`config.mk`:
```
export PLATFORM = ihp-sg13g2
export DESIGN_NAME = data_mem_ctrl_flat
export DESIGN_NICKNAME = d
export VERILOG_FILES = /design/src/rtl/data_mem_ctrl_pkg.sv /design/src/rtl/data_mem_ctrl_if.sv /design/src/rtl/data_mem_ctrl_decode.sv /design/src/rtl/data_mem_ctrl.sv /design/src/flat_wrapper.sv
export SDC_FILE = /design/constraint.sdc
export NUM_CORES = 1
export LEC_CHECK = 0
export ABC_AREA = 1
export CAP_MARGIN = 20
export CELL_PAD_IN_SITES_DETAIL_PLACEMENT = 0
export CELL_PAD_IN_SITES_GLOBAL_PLACEMENT = 1
export CORE_ASPECT_RATIO = 1.75
export CORE_MARGIN = 20
export CORE_UTILIZATION = 50
export DETAILED_ROUTE_END_ITERATION = 8
export DONT_BUFFER_PORTS = 1
export PLACE_DENSITY = 0.77
export SLEW_MARGIN = 40
export SYNTH_ARGS = -nofsm -noshare
export SYNTH_HDL_FRONTEND = slang
export SYNTH_HIERARCHICAL = 1
export SYNTH_SLANG_ARGS = --single-unit
```
`constraint.sdc`:
```
create_clock -name clk -period 2.65 [get_ports clk]
set_input_delay 0.53 -clock clk [delete_from_list [all_inputs] [get_ports clk]]
set_output_delay 0.53 -clock clk [all_outputs]
set_load 0.1 [all_outputs]
```
`src/rtl/data_mem_ctrl_pkg.sv`:
```
// -----------------------------------------------------------------------------
// mem_sys_pkg
// Shared definitions for the memory subsystem data memory:
//   DMEM_BASE_ADDR : default byte address of word 0 of the data memory window
//   dmem_state_e   : controller state (INIT = zero-fill, RUN = serving requests)
//   dmem_lanes()   : number of byte lanes in a data word of a given width
// -----------------------------------------------------------------------------
package mem_sys_pkg;

   localparam logic [31:0] DMEM_BASE_ADDR = 32'h1001_0000;

   typedef enum logic [0:0] {
      INIT = 1'b0,
      RUN  = 1'b1
   } dmem_state_e;

   function automatic int dmem_lanes(input int data_width);
      return data_width / 32'sd8;
   endfunction

endpackage

```
`src/rtl/data_mem_ctrl_if.sv`:
```
// -----------------------------------------------------------------------------
// data_mem_ctrl_if
// Request/response bus of the data memory.
//   request  : req_valid_i, req_ready_o, req_write_i, req_addr_i, req_wdata_i,
//              req_be_i (one strobe per byte lane)
//   response : rsp_valid_o (one-cycle pulse), rsp_rdata_o, rsp_err_o
//   status   : init_done_o (zero-fill complete)
// modport master : the requester; modport slave : the memory.
// -----------------------------------------------------------------------------
interface data_mem_ctrl_if
   import mem_sys_pkg::*;
#(
   parameter int DATA_WIDTH = 32,
   parameter int ADDR_WIDTH = 32
);

   localparam int BE_W = dmem_lanes(DATA_WIDTH);

   logic                  req_valid_i;
   logic                  req_ready_o;
   logic                  req_write_i;
   logic [ADDR_WIDTH-1:0] req_addr_i;
   logic [DATA_WIDTH-1:0] req_wdata_i;
   logic [BE_W-1:0]       req_be_i;
   logic                  rsp_valid_o;
   logic [DATA_WIDTH-1:0] rsp_rdata_o;
   logic                  rsp_err_o;
   logic                  init_done_o;

   modport master (
      output req_valid_i, req_write_i, req_addr_i, req_wdata_i, req_be_i,
      input  req_ready_o, rsp_valid_o, rsp_rdata_o, rsp_err_o, init_done_o
   );

   modport slave (
      input  req_valid_i, req_write_i, req_addr_i, req_wdata_i, req_be_i,
      output req_ready_o, rsp_valid_o, rsp_rdata_o, rsp_err_o, init_done_o
   );

endinterface

```
`src/rtl/data_mem_ctrl_decode.sv`:
```
// -----------------------------------------------------------------------------
// dmem_decode
// Combinational address decode for the data memory window.
//   addr     : byte address of the request
//   in_range : address lies in [BASE_ADDR, BASE_ADDR + 4*DEPTH)
//   aligned  : address is word aligned
//   index    : word index inside the window (meaningful only when in_range)
// -----------------------------------------------------------------------------
module dmem_decode
   import mem_sys_pkg::*;
#(
   parameter int                    ADDR_WIDTH = 32,
   parameter int                    DEPTH      = 32,
   parameter int                    IDX_W      = 5,
   parameter logic [ADDR_WIDTH-1:0] BASE_ADDR  = DMEM_BASE_ADDR
) (
   input  logic [ADDR_WIDTH-1:0] addr,
   output logic                  in_range,
   output logic                  aligned,
   output logic [IDX_W-1:0]      index
);

   // Window size in bytes, one bit wider so it cannot wrap for any DEPTH.
   localparam logic [ADDR_WIDTH:0] SPAN = (ADDR_WIDTH+1)'(4 * DEPTH);

   logic [ADDR_WIDTH-1:0] off_s;

   // Offset from the window base; the >= test rejects addresses below the
   // base whose wrapped offset would otherwise look small.
   always_comb begin
      off_s    = addr - BASE_ADDR;
      in_range = (addr >= BASE_ADDR) && ({1'b0, off_s} < SPAN);
      aligned  = (addr[1:0] == 2'b00);
      index    = off_s[IDX_W+1:2];
   end

endmodule

```
`src/rtl/data_mem_ctrl.sv`:
```
// -----------------------------------------------------------------------------
// data_mem_ctrl
// Single-port data memory mapping DEPTH words at byte address BASE_ADDR.
// After every reset the storage is zero-filled one word per cycle (INIT);
// afterwards one read or write per cycle is accepted and answered with a
// registered response on the following cycle (RUN).
//   clk   : rising-edge clock
//   rst_n : asynchronous active-low reset
//   bus   : data_mem_ctrl_if.slave (request, response and init_done_o)
// Build option: DATA_MEM_BYTE_STROBE_EN
//   defined   -> writes update only lanes whose req_be_i bit is set
//   undefined -> req_be_i is ignored and writes update the full word
// -----------------------------------------------------------------------------
module data_mem_ctrl
   import mem_sys_pkg::*;
#(
   parameter int                    DATA_WIDTH = 32,
   parameter int                    DEPTH      = 32,
   parameter int                    ADDR_WIDTH = 32,
   parameter logic [ADDR_WIDTH-1:0] BASE_ADDR  = ADDR_WIDTH'(DMEM_BASE_ADDR)
) (
   input  logic            clk,
   input  logic            rst_n,
   data_mem_ctrl_if.slave  bus
);

   localparam int             LANES    = dmem_lanes(DATA_WIDTH);
   localparam int             IDX_W    = $clog2(DEPTH);
   localparam logic [IDX_W-1:0] LAST_IDX = IDX_W'(DEPTH - 1);

   dmem_state_e           state_r;
   logic [IDX_W-1:0]      fill_cnt_r;
   logic                  ready_r;
   logic                  init_done_r;
   logic                  rsp_valid_r;
   logic                  rsp_err_r;
   logic [DATA_WIDTH-1:0] rsp_rdata_r;

   logic [DATA_WIDTH-1:0] mem_r [DEPTH];

   logic                  in_range_s;
   logic                  aligned_s;
   logic [IDX_W-1:0]      index_s;
   logic                  accept_s;
   logic                  req_ok_s;
   logic [LANES-1:0]      wr_be_s;
   logic [DATA_WIDTH-1:0] rd_word_s;
   logic                  mem_we_s;
   logic [IDX_W-1:0]      mem_widx_s;
   logic [DATA_WIDTH-1:0] mem_wdata_s;
   logic [LANES-1:0]      mem_wbe_s;

   dmem_decode #(
      .ADDR_WIDTH (ADDR_WIDTH),
      .DEPTH      (DEPTH),
      .IDX_W      (IDX_W),
      .BASE_ADDR  (BASE_ADDR)
   ) u_decode (
      .addr     (bus.req_addr_i),
      .in_range (in_range_s),
      .aligned  (aligned_s),
      .index    (index_s)
   );

`ifdef DATA_MEM_BYTE_STROBE_EN
   assign wr_be_s = bus.req_be_i;
`else
   // Strobes are not used in this build; the port stays for a common interface.
   logic unused_be_s;
   assign unused_be_s = ^bus.req_be_i;
   assign wr_be_s     = {LANES{1'b1}};
`endif

   // ready_r is high exactly in RUN, so it doubles as the accept qualifier.
   assign accept_s  = bus.req_valid_i && ready_r;
   assign req_ok_s  = in_range_s && aligned_s;
   assign rd_word_s = mem_r[index_s];

   // Single write port: zero-fill in INIT, checked request writes in RUN.
   always_comb begin
      mem_we_s    = 1'b0;
      mem_widx_s  = fill_cnt_r;
      mem_wdata_s = '0;
      mem_wbe_s   = {LANES{1'b1}};
      case (state_r)
         INIT: begin
            mem_we_s = 1'b1;
         end
         RUN: begin
            if (accept_s && bus.req_write_i && req_ok_s) begin
               mem_we_s    = 1'b1;
               mem_widx_s  = index_s;
               mem_wdata_s = bus.req_wdata_i;
               mem_wbe_s   = wr_be_s;
            end else begin
               mem_we_s    = 1'b0;
            end
         end
         default: begin
            mem_we_s = 1'b0;
         end
      endcase
   end

   // Storage array with per-lane write enables; contents are defined by the
   // zero-fill, so it carries no reset.
   always_ff @(posedge clk) begin
      for (int k = 0; k < LANES; k++) begin
         if (mem_we_s && mem_wbe_s[k]) begin
            mem_r[mem_widx_s][8*k +: 8] <= mem_wdata_s[8*k +: 8];
         end
      end
   end

   // Controller FSM with registered ready/done flags and response register.
   always_ff @(posedge clk or negedge rst_n) begin
      if (!rst_n) begin
         state_r     <= INIT;
         fill_cnt_r  <= '0;
         ready_r     <= 1'b0;
         init_done_r <= 1'b0;
         rsp_valid_r <= 1'b0;
         rsp_err_r   <= 1'b0;
         rsp_rdata_r <= '0;
      end else begin
         case (state_r)
            INIT: begin
               rsp_valid_r <= 1'b0;
               rsp_err_r   <= 1'b0;
               rsp_rdata_r <= '0;
               if (fill_cnt_r == LAST_IDX) begin
                  state_r     <= RUN;
                  fill_cnt_r  <= '0;
                  ready_r     <= 1'b1;
                  init_done_r <= 1'b1;
               end else begin
                  fill_cnt_r  <= fill_cnt_r + IDX_W'(1);
               end
            end
            RUN: begin
               rsp_valid_r <= accept_s;
               rsp_err_r   <= accept_s && !req_ok_s;
               if (accept_s && !bus.req_write_i && req_ok_s) begin
                  rsp_rdata_r <= rd_word_s;
               end else begin
                  rsp_rdata_r <= '0;
               end
            end
            default: begin
               state_r     <= INIT;
               fill_cnt_r  <= '0;
               ready_r     <= 1'b0;
               init_done_r <= 1'b0;
               rsp_valid_r <= 1'b0;
               rsp_err_r   <= 1'b0;
               rsp_rdata_r <= '0;
            end
         endcase
      end
   end

   assign bus.req_ready_o = ready_r;
   assign bus.init_done_o = init_done_r;
   assign bus.rsp_valid_o = rsp_valid_r;
   assign bus.rsp_err_o   = rsp_err_r;
   assign bus.rsp_rdata_o = rsp_rdata_r;

endmodule
```
`src/flat_wrapper.sv`:
```
// flat-port wrapper written by rule: the top's interface ports become plain ports
module data_mem_ctrl_flat import mem_sys_pkg::*;
#(
   parameter int                    DATA_WIDTH = 32,
   parameter int                    DEPTH      = 32,
   parameter int                    ADDR_WIDTH = 32,
   parameter logic [ADDR_WIDTH-1:0] BASE_ADDR  = ADDR_WIDTH'(DMEM_BASE_ADDR)
)
  (clk, rst_n, bus_req_valid_i, bus_req_write_i, bus_req_addr_i, bus_req_wdata_i, bus_req_be_i, bus_req_ready_o, bus_rsp_valid_o, bus_rsp_rdata_o, bus_rsp_err_o, bus_init_done_o);
  data_mem_ctrl_if #(.DATA_WIDTH(DATA_WIDTH), .ADDR_WIDTH(ADDR_WIDTH)) bus_i ();
  input  logic clk;
  input  logic rst_n;
  input wire logic [$bits(bus_i.req_valid_i)-1:0] bus_req_valid_i;
  input wire logic [$bits(bus_i.req_write_i)-1:0] bus_req_write_i;
  input wire logic [$bits(bus_i.req_addr_i)-1:0] bus_req_addr_i;
  input wire logic [$bits(bus_i.req_wdata_i)-1:0] bus_req_wdata_i;
  input wire logic [$bits(bus_i.req_be_i)-1:0] bus_req_be_i;
  output wire logic [$bits(bus_i.req_ready_o)-1:0] bus_req_ready_o;
  output wire logic [$bits(bus_i.rsp_valid_o)-1:0] bus_rsp_valid_o;
  output wire logic [$bits(bus_i.rsp_rdata_o)-1:0] bus_rsp_rdata_o;
  output wire logic [$bits(bus_i.rsp_err_o)-1:0] bus_rsp_err_o;
  output wire logic [$bits(bus_i.init_done_o)-1:0] bus_init_done_o;
  assign bus_i.req_valid_i = bus_req_valid_i;
  assign bus_i.req_write_i = bus_req_write_i;
  assign bus_i.req_addr_i = bus_req_addr_i;
  assign bus_i.req_wdata_i = bus_req_wdata_i;
  assign bus_i.req_be_i = bus_req_be_i;
  assign bus_req_ready_o = bus_i.req_ready_o;
  assign bus_rsp_valid_o = bus_i.rsp_valid_o;
  assign bus_rsp_rdata_o = bus_i.rsp_rdata_o;
  assign bus_rsp_err_o = bus_i.rsp_err_o;
  assign bus_init_done_o = bus_i.init_done_o;
  data_mem_ctrl #(.DATA_WIDTH(DATA_WIDTH), .DEPTH(DEPTH), .ADDR_WIDTH(ADDR_WIDTH), .BASE_ADDR(BASE_ADDR)) u_core (.clk(clk), .rst_n(rst_n), .bus(bus_i));
endmodule
```
==> results.md, run 1 <==
- Least-Margin Pin Slew: 0.8209 ns
- Setup crit start kind: input port
- Layout area overhead: 17.17%
- Sequential share of the synthesized area: 0.4648
- Final setup violating endpoints: 0
- Place WS: -0.3840 ns
- CTS tree: done
- Synth top area share: 0.4648
- CP max stage cell: nand2_1
- Hpwl dp: 205,500 um
- Fmax: 0.4459 GHz
- Final Skew: 0.02352 ns
- Synth top cells by count: nand2_1, nand3_1, dfrbpq_1
- Iter 0 DRT Violations: 3,275
- LEAKAGE: 6533 nW
- Filler cells: 12,150
- Die area: 265,500 sq um
- CP Cell Sequence: nor2_1 > nand2_1 > nor2_2 > nand2_2 > nor2_2 > nand2_2 > inv_1 > nand3_1 > buf_2 > o21ai_1 > inv_2 > nor2_2 > nand2_1 > buf_1 > buf_8 > nand2_1 > nand2_1
- Req. time, crit path: 2.95 ns
- Pwr Density: 292.3 nW/um^2
- Hold buffer count at cts: 0
- Largest family of logic cells by synthesized area: simple AND/OR/NAND/NOR gates
- 1st-pass router iterations: 5
- CTS H-Tree Depth: 5
- Clk sinks: 1,065
- Final hold violation count: 0
- GP Congestion: 0.5117
- Mux share of post-synthesis cell area: 0
- Setup TNS Final: 0 ns
- # Post-CTS Setup Buffers: 0
- Worst setup margin: 0.4074 ns
- Seq cells post-synth: 1,065
- RSZ-0062 raised after global routing: false
- Maxcap violations: 0
- Initial Utilization: 0.5032
- Hold Path Class: input port to register
- I/O Buffers: 0
- CP arrival: 2.54 ns
- Mapped Area: 112,200 sq um
- Worst VDD drop: 19,390 uV
- Via count: 52,440
- Width of the die: 398.2 um
- Most common flop cell mapped by yosys: dfrbpq_1
- Simple-gate area share of the yosys netlist: 0.3722
- Worst path max stage delay: 0.33 ns
- Crit Path Max Fanout: 8
- Util after Layout: 0.5897
- Drt drc: 0
- CP Class: input port to register
- Grt ovf: 0
- DR WL/cell: 32.24 um
- Remaining antenna violation count: 0
- Syn Area/Cell: 15.42 sq um
- Core area: 223,000 sq um
- Share of layout cells above drive strength 1: 0.1862
- Most common cell in the synthesized netlist: nand2_1
- Number of global-route vias before repair: 50,300
- Final period util: 0.8463
- Max clock buf depth: 4
- Tmin final: 2.243 ns
- Slew Viols, Final: 0
- Total Wirelength: 285,400 um
- Compound-Gate Fraction of Synth Area: 0.02651
- Crit. End Element: register
- Register area: 52,170 sq um
- Most numerous cell on the critical path: nand2_1
- Ys Warns: 5
- Largest net degree at the start of global routing: 493
- Number of vias per cell: 5.924
- Relative slew slack: 0.6726
- Worst skew pair latency: 0.44 ns
- Post-synth top area cell: dfrbpq_1
- CTS buffer count: 183
- Dominant cells by area after synthesis: dfrbpq_1, nand3_1, nand2_1
- First-pass GRT wire length: 411,200 um
- Boundary pin count: 108
- Worst-path clk slew: 0.02 ns
- Area of the multi-input gates: 44,810 sq um
- Row cnt: 165
- Failing checks: fanout limit
- Outcome: finished, violations left
- Syn Inst Count: 7,277
- Final nets: 8,915
- Root Driver: buf_16
- Max-fanout violation count: 1
- Netlist cell types: 23
- Die Span Y: 666.8 um
- Tap cells: 0
- Gr usage total: 0.1371
- Initial antenna violation count: 9
- XOR/XNOR Fraction of Synth Area: 0.0005173
[registers in the layout, summed over array words and instances, names as in the netlist]
register                count
u_core/bus.rsp_valid_o      1
u_core/fill_cnt_r           5
u_core/bus.rsp_err_o        1
u_core/bus.rsp_rdata_o     32
u_core/bus.init_done_o      1
u_core/mem_r             1024
u_core/state_r              1
[cell type report]
type,instances,share of cell area
flip-flops and latches,1065,0.3967
multi-input cells,5204,0.3407
repair buffers,1102,0.1294
clock buffers,190,0.06553
tie cells,1024,0.05651
inverters,263,0.01095
diodes,3,0.0001242
clock inverters,1,0.00004139
[placed cells by master (no fill, tap or decap)]
cell type,synthesis,final
nand3b_1,46,46
buf_8,118,365
nor3_1,6,6
inv_1,260,261
nand3_1,1678,1678
buf_4,93,122
inv_2,2,2
nand2_2,661,661
buf_1,191,336
nand2b_1,282,282
buf_2,199,233
inv_4,1,1
nor2_1,98,98
nor2_2,26,26
antennanp,0,3
nor2b_1,48,48
a21oi_1,191,191
o21ai_1,137,137
buf_16,143,236
nand2_1,2025,2025
nor3_2,2,2
xnor2_1,4,4
dfrbpq_1,1065,1065
tiehi,1,1024
[path summary, 6_finish.rpt]
check                                              from                              endpoint  slack [ns]  depth (start not counted)
max in group asynchronous                         rst_n  u_core/bus.rsp_rdata_o[28]$_DFF_PN0_        2.39                          0
min in group asynchronous                         rst_n  u_core/bus.rsp_rdata_o[18]$_DFF_PN0_        0.21                          0
max                                  bus_req_addr_i[27]         u_core/mem_r[0][24]$_DFFE_PP_        0.41                         17
min                                     bus_req_valid_i      u_core/bus.rsp_valid_o$_DFF_PN0_        0.20                          2
max reg2reg                    u_core/state_r$_DFF_PN0_         u_core/mem_r[0][24]$_DFFE_PP_        0.52                         12
min reg2reg                u_core/mem_r[3][1]$_DFFE_PP_          u_core/mem_r[3][1]$_DFFE_PP_        0.28                          2
[metrics by stage]
| stage | instances | area, sq um | hold WS, ns | total power [W] |
|---|---|---|---|---|
| floorplan | 8300 | 119700 | 0.2625 | 0.02272 |
| global placement | 8657 | 122900 | 0.2722 | 0.02287 |
| detailed placement | 8658 | 122900 | 0.2749 | 0.02288 |
| CTS | 8849 | 131500 | 0.08948 | 0.03844 |
| global route | 8849 | 131500 | 0.07568 | 0.03917 |
| finish | 8852 | 131500 | 0.1998 | 0.03844 |
[metal layers]
layer | vias to the layer above | routed length, um | global-route usage
Metal2 | 24430 | 154900 | 0.3578
Metal1 | 26330 | - | -
Metal5 | - | 126 | 0
Metal4 | 26 | 15130 | 0.005768
Metal3 | 1659 | 115200 | 0.2008
[worst max-delay path, delay by kind of cell]
kind,cells,cell delay [ns]
AO/OA/AOI/OAI,1,0.16
buffers and inverters,5,0.60
AND/OR/NAND/NOR,11,1.22
[what timing repair did]
item | 4_1_cts | 5_1_grt
gates resized for setup | 0 | 1
hold endpoints to repair | 0 | 0
endpoints found under the setup margin | 0 | 6
[where the power goes]
group | total [W] | internal [W] | switching, W
Clock | 0.0157 | 0.0104 | 0.00528
Combinational | 0.000943 | 0.000318 | 0.000624
Sequential | 0.0218 | 0.0218 | 0.00000561
Total | 0.0384 | 0.0325 | 0.00591
[kinds of logic (layout without fill, tap and decap cells)]
| family | Yosys count | in the layout |
|---|---|---|
| simple gates | 4872 | 4872 |
| xor+xnor | 4 | 4 |
| buf+inv | 1007 | 1556 |
| compound gates | 328 | 328 |
| flops | 1065 | 1065 |
| other cells | 1 | 1027 |
Power figures use the tool's default switching activity.
==> run 2: changes to the inputs <==
==> constraint.sdc (replaced) <==
create_clock -name clk -period 2.1 [get_ports clk]
set_input_delay 0.42 -clock clk [delete_from_list [all_inputs] [get_ports clk]]
set_output_delay 0.42 -clock clk [all_outputs]
set_load 0.1 [all_outputs]
==> run 2 against run 1 <==
Effect of this change: non-clock buffer count grew 102; the flow still finishes with violations (fanout limit); sequential cell count is the same; hold slack lost 0.096 ns; clock-buffer cell count is the same; core utilization grew 1.3 points; sequential power grew 26%; global-route usage grew 0.31 points; sequential share of layout area shrank 0.88 points; critical path depth shrank 1; worst setup slack lost 0.34 ns; total power grew 27%; cell count grew 1.2%.
==> results.md, run 2 (synthesis gave the netlist of run 1 again) <==
- Gr usage total: 0.1401
- Largest net degree at the start of global routing: 493
- R2r setup slk: 0.09 ns
- First-pass GRT wire length: 418,600 um
- Relative slew slack: 0.6667
- Die area: 265,500 sq um
- R2r endpoint: u_core/mem_r[7][17]$_DFFE_PP_
- Final nets: 9,017
- CP max stage cell: buf_2
- Worst VDD drop: 19,680 uV
- Setup TNS Final: 0 ns
- Most numerous cell on the critical path: nor2_2
- Hold Path Class: input port to async pin
- Share of layout cells above drive strength 1: 0.1965
- Drt drc: 0
- Layout area overhead: 19.84%
- Die Span Y: 666.8 um
- Boundary pin count: 108
- Initial antenna violation count: 9
- Tap cells: 0
- Crit Path Max Fanout: 8
- Commonest non-fill, non-tap cell in the layout: nand2_1
- Max FFs per register: 1,024
- Path depth of the worst reg2reg path: 11
- Outcome: finished, violations left
- WL Metal2: 156,900 um
- Final Non-Filler Cells: 8,959
- Area of the multi-input gates: 44,890 sq um
- Maxcap violations: 0
- Remaining antenna violation count: 0
- Iter 0 DRT Violations: 3,693
- Root Driver: buf_16
- Req. time, crit path: 2.42 ns
- LEAKAGE: 6442 nW
- Failing checks: fanout limit
- Filler cells: 11,910
- Register area: 52,170 sq um
- Clk sinks: 1,065
- Core area: 223,000 sq um
- Place WS: -0.5961 ns
- Pwr Density: 361.9 nW/um^2
- CTS buffer count: 183
- RSZ-0062 raised after global routing: true
- 1st-pass router iterations: 5
- Via count: 53,020
- Hpwl dp: 212,400 um
- Largest Register: u_core/mem_r
- Wire length on Metal3: 119,800 um
- Crit. End Element: register
- Fmax: 0.4917 GHz
- Tmin final: 2.034 ns
- Number of vias per cell: 5.918
- Width of the die: 398.2 um
- Setup crit start kind: input port
- CTS H-Tree Depth: 5
- Worst setup margin: 0.06608 ns
- Worst skew pair latency: 0.45 ns
- Grt ovf: 0
- Most frequent cells in the layout: nand2_1, nand3_1, dfrbpq_1
- GP Congestion: 0.5088
- Fin area: 134,500 sq um
- Final period util: 0.9685
- Final setup violating endpoints: 0
- CP Cell Sequence: nor2_2 > nand2_1 > nor2_2 > nand2_2 > nor2_2 > nand2_2 > nor3_2 > buf_2 > o21ai_1 > nor2_2 > buf_2 > buf_8 > buf_8 > buf_1 > nand3_1 > nand2_1
- Dpl cells: 8,754
- Max clock buf depth: 4
- R2r startpoint: u_core/state_r$_DFF_PN0_
- CP Class: input port to register
- Worst-path clk slew: 0.03 ns
- Initial Utilization: 0.5032
- DR WL/cell: 32.70 um
- Dpl cell area: 125,600 sq um
- I/O Buffers: 0
- Metal4 WL: 16,090 um
- Final hold violation count: 0
- Slew Viols, Final: 0
- Number of global-route vias before repair: 50,840
- Worst path max stage delay: 0.23 ns
- Row cnt: 165
- CTS tree: done
- Total Wirelength: 292,900 um
- Max-fanout violation count: 3
- Least-Margin Pin Slew: 0.8357 ns
- CP arrival: 2.36 ns
- Final Skew: 0.02952 ns
[run 2: final cells by class]
| class | count | share of cell area |
|---|---|---|
| multi-input cells | 5204 | 0.3338 |
| inverters | 263 | 0.01072 |
| flip-flops and latches | 1065 | 0.3879 |
| clock inverters | 1 | 0.00004047 |
| clock buffers | 190 | 0.06407 |
| diodes | 8 | 0.0003237 |
| repair buffers | 1204 | 0.1479 |
| tie cells | 1024 | 0.05525 |
[run 2: layer usage]
layer   track usage  part of all wire
Metal2       0.3640              0.54
Metal3       0.2073              0.41
Metal4     0.005124             0.055
Metal5            0           0.00073
[run 2: how the worst max path moves through the flow]
stage,from,endpoint,slack [ns],depth (start not counted)
finish,bus_req_addr_i[15],u_core/mem_r[7][17]$_DFFE_PP_,0.07,16
global route,u_core/state_r$_DFF_PN0_,u_core/mem_r[14][11]$_DFFE_PP_,-0.006,14
CTS,u_core/state_r$_DFF_PN0_,u_core/mem_r[19][0]$_DFFE_PP_,0.01,13
detailed placement,bus_req_addr_i[4],u_core/bus.rsp_rdata_o[31]$_DFF_PN0_,-0.60,14
global placement,bus_req_addr_i[4],u_core/bus.rsp_rdata_o[31]$_DFF_PN0_,-0.50,13
floorplan,bus_req_addr_i[26],u_core/mem_r[4][30]$_DFFE_PP_,0.24,19
[run 2: what timing repair did]
item / 4_1_cts / 5_1_grt
endpoints found under the hold margin: 1 / 2
setup buffers: 0 / 3
setup endpoints to repair: 0 / 201
gates resized for setup: 0 / 26
hold buffers: 1 / 1
[run 2: power breakdown]
group	internal [W]	switching, W	total, W
logic	0.000494	0.000860	0.00136
registers	0.0275	0.00000709	0.0275
clock network	0.0132	0.00667	0.0198
[run 2: metrics by stage]
stage                     utilization  total power (W)  hold WS [ns]
final                          0.6031          0.04868        0.1040
after global placement         0.5632          0.02896        0.2718
after CTS                      0.6021          0.04862      0.008106
after global routing           0.6029          0.04961      0.001806
after detailed placement       0.5633          0.02897        0.2748
after floorplan                     -          0.02867        0.2625
[run 2: worst max-delay path, delay by kind of cell]
family	cells	cell delay [ns]
AO/OA/AOI/OAI	1	0.14
buffers and inverters	5	0.79
AND/OR/NAND/NOR	10	0.98
==> run 3: changes to the inputs <==
--- a/config.mk
+++ b/config.mk
@@ -12,6 +12,7 @@
 export CORE_ASPECT_RATIO = 1.75
 export CORE_MARGIN = 20
 export CORE_UTILIZATION = 50
+export CTS_BUF_LIST = sg13g2_buf_4 sg13g2_buf_8
 export DETAILED_ROUTE_END_ITERATION = 8
 export DONT_BUFFER_PORTS = 1
 export PLACE_DENSITY = 0.77
==> run 3 against run 2 <==
Effect of this change: the run still ends with fanout limit unresolved; non-clock buffer count is 11 higher; first-iteration DRC count up 5.5%; highest routed layer unchanged; via count is 0.31% higher; hold slack better by 0.047 ns; sequential cell count did not move; sequential share of layout area increased by 1.1 points; final area is 2.8% lower; core utilization shrank 1.7 points; register-to-register slack better by 0.02 ns; critical path type is now register to register; global-route usage shrank 0.063 points; clock-buffer cell count shrank 1.
==> results.md, run 3 (synthesis gave the netlist of run 1 again) <==
- First-pass GRT wire length: 416,500 um
- Clk sinks: 1,065
- Core area: 223,000 sq um
- Tap cells: 0
- Boundary pin count: 108
- Final nets: 9,028
- Max FFs per register: 1,024
- Final setup violating endpoints: 0
- GP Congestion: 0.5088
- Grt ovf: 0
- Setup TNS Final: 0 ns
- Die area: 265,500 sq um
- I/O Buffers: 0
- Initial antenna violation count: 7
- Remaining antenna violation count: 0
- Least-Margin Pin Slew: 0.8025 ns
- Commonest non-fill, non-tap cell in the layout: nand2_1
- Pwr Density: 314.3 nW/um^2
- 1st-pass router iterations: 5
- Filler cells: 12,240
- Relative slew slack: 0.6799
- Util after Layout: 0.5864
- Via count: 53,190
- Total Wirelength: 294,900 um
- Final hold violation count: 0
- Outcome: finished, violations left
- Largest Register: u_core/mem_r
- Worst VDD drop: 17,970 uV
- Worst-path clk slew: 0.04 ns
- Final Skew: 0.02413 ns
- Slew Viols, Final: 0
- Share of layout cells above drive strength 1: 0.1968
- Hpwl dp: 212,400 um
- Setup crit start kind: register
- Max clock buf depth: 4
- CTS tree: done
- LEAKAGE: 6550 nW
- Root Driver: buf_8
- Die Span Y: 666.8 um
- Crit. End Element: register
- Largest net degree at the start of global routing: 493
- Area of the multi-input gates: 44,900 sq um
- Hold Path Class: input port to register
- DR WL/cell: 32.89 um
- CP Class: register to register
- Fin area: 130,800 sq um
- RSZ-0062 raised after global routing: false
- CTS H-Tree Depth: 5
- Initial Utilization: 0.5032
- Worst skew pair latency: 0.50 ns
- Failing checks: fanout limit
- Final period util: 0.9483
- Width of the die: 398.2 um
- Number of global-route vias before repair: 50,710
- Row cnt: 165
- Fmax: 0.5022 GHz
- Maxcap violations: 0
- Layout area overhead: 16.52%
- Iter 0 DRT Violations: 3,897
- CTS buffer count: 183
- Dpl cell area: 125,600 sq um
- Drt drc: 0
- Tmin final: 1.991 ns
- Number of vias per cell: 5.932
- Gr usage total: 0.1395
- Req. time, crit path: 2.47 ns
- Max-fanout violation count: 6
- Register area: 52,170 sq um
- CP arrival: 2.36 ns
- Most frequent cells in the layout: nand2_1, nand3_1, dfrbpq_1
- Crit Path Max Fanout: 8
[run 3: critical path, stage by stage (launching register included)]
cell,delay (ns)
dfrbpq_2,0.25
nand3_1,0.17
nor3_2,0.22
buf_1,0.13
nand2_2,0.04
o21ai_1,0.09
buf_2,0.15
inv_4,0.03
nor2_2,0.10
buf_4,0.17
buf_8,0.10
nand2_2,0.12
buf_4,0.18
nand2_1,0.06
nand2_1,0.05
[run 3: layout make-up]
| class | count | area share |
|---|---|---|
| tie cells | 1024 | 0.05683 |
| flip-flops and latches | 1065 | 0.3989 |
| diodes | 4 | 0.0001665 |
| clock inverters | 2 | 0.0001804 |
| clock buffers | 189 | 0.03409 |
| repair buffers | 1215 | 0.1554 |
| multi-input cells | 5204 | 0.3433 |
| inverters | 263 | 0.01111 |
[run 3: final timing paths]
kind	startpoint	to	slack [ns]	cells past startpoint
worst max-delay path	u_core/state_r$_DFF_PN0_	u_core/mem_r[14][0]$_DFFE_PP_	0.11	14
worst min register to register	u_core/mem_r[24][30]$_DFFE_PP_	u_core/mem_r[24][30]$_DFFE_PP_	0.28	2
min in group asynchronous	rst_n	u_core/bus.rsp_rdata_o[19]$_DFF_PN0_	0.43	1
max in group asynchronous	rst_n	u_core/bus.rsp_rdata_o[16]$_DFF_PN0_	1.18	1
worst min-delay path	bus_req_valid_i	u_core/bus.rsp_err_o$_DFF_PN0_	0.15	3
worst max register to register	u_core/state_r$_DFF_PN0_	u_core/mem_r[14][0]$_DFFE_PP_	0.11	14
[run 3: per-stage QoR]
| stage | setup WS [ns] | total power [W] | hold slack [ns] | std cells |
|---|---|---|---|---|
| after floorplan | 0.2419 | 0.02867 | 0.2625 | 8300 |
| after global placement | -0.5017 | 0.02896 | 0.2718 | 8750 |
| after detailed placement | -0.5961 | 0.02897 | 0.2748 | 8754 |
| after CTS | 0.006745 | 0.04090 | 0.004146 | 8948 |
| after global routing | 0.01225 | 0.04198 | 0.05657 | 8962 |
| final | 0.1086 | 0.04110 | 0.1514 | 8966 |
[run 3: layer usage]
layer   wire (um)  vias up  track usage
Metal4      17720       39     0.005391
Metal2     156000    24640       0.3616
Metal5        250        -            0
Metal3     120900     1965       0.2068
Metal1          -    26540            -
[run 3: power by group]
group          internal (W)  switching [W]
Combinational      0.000527       0.000938
Sequential           0.0274     0.00000709
Clock               0.00666        0.00556
[run 3: repair_timing]
item                       CTS  global route
setup buffers                0            10
resized for setup            0            55
setup endpoints to repair    0           990
hold endpoints to repair     3             5
hold buffers                 3             6
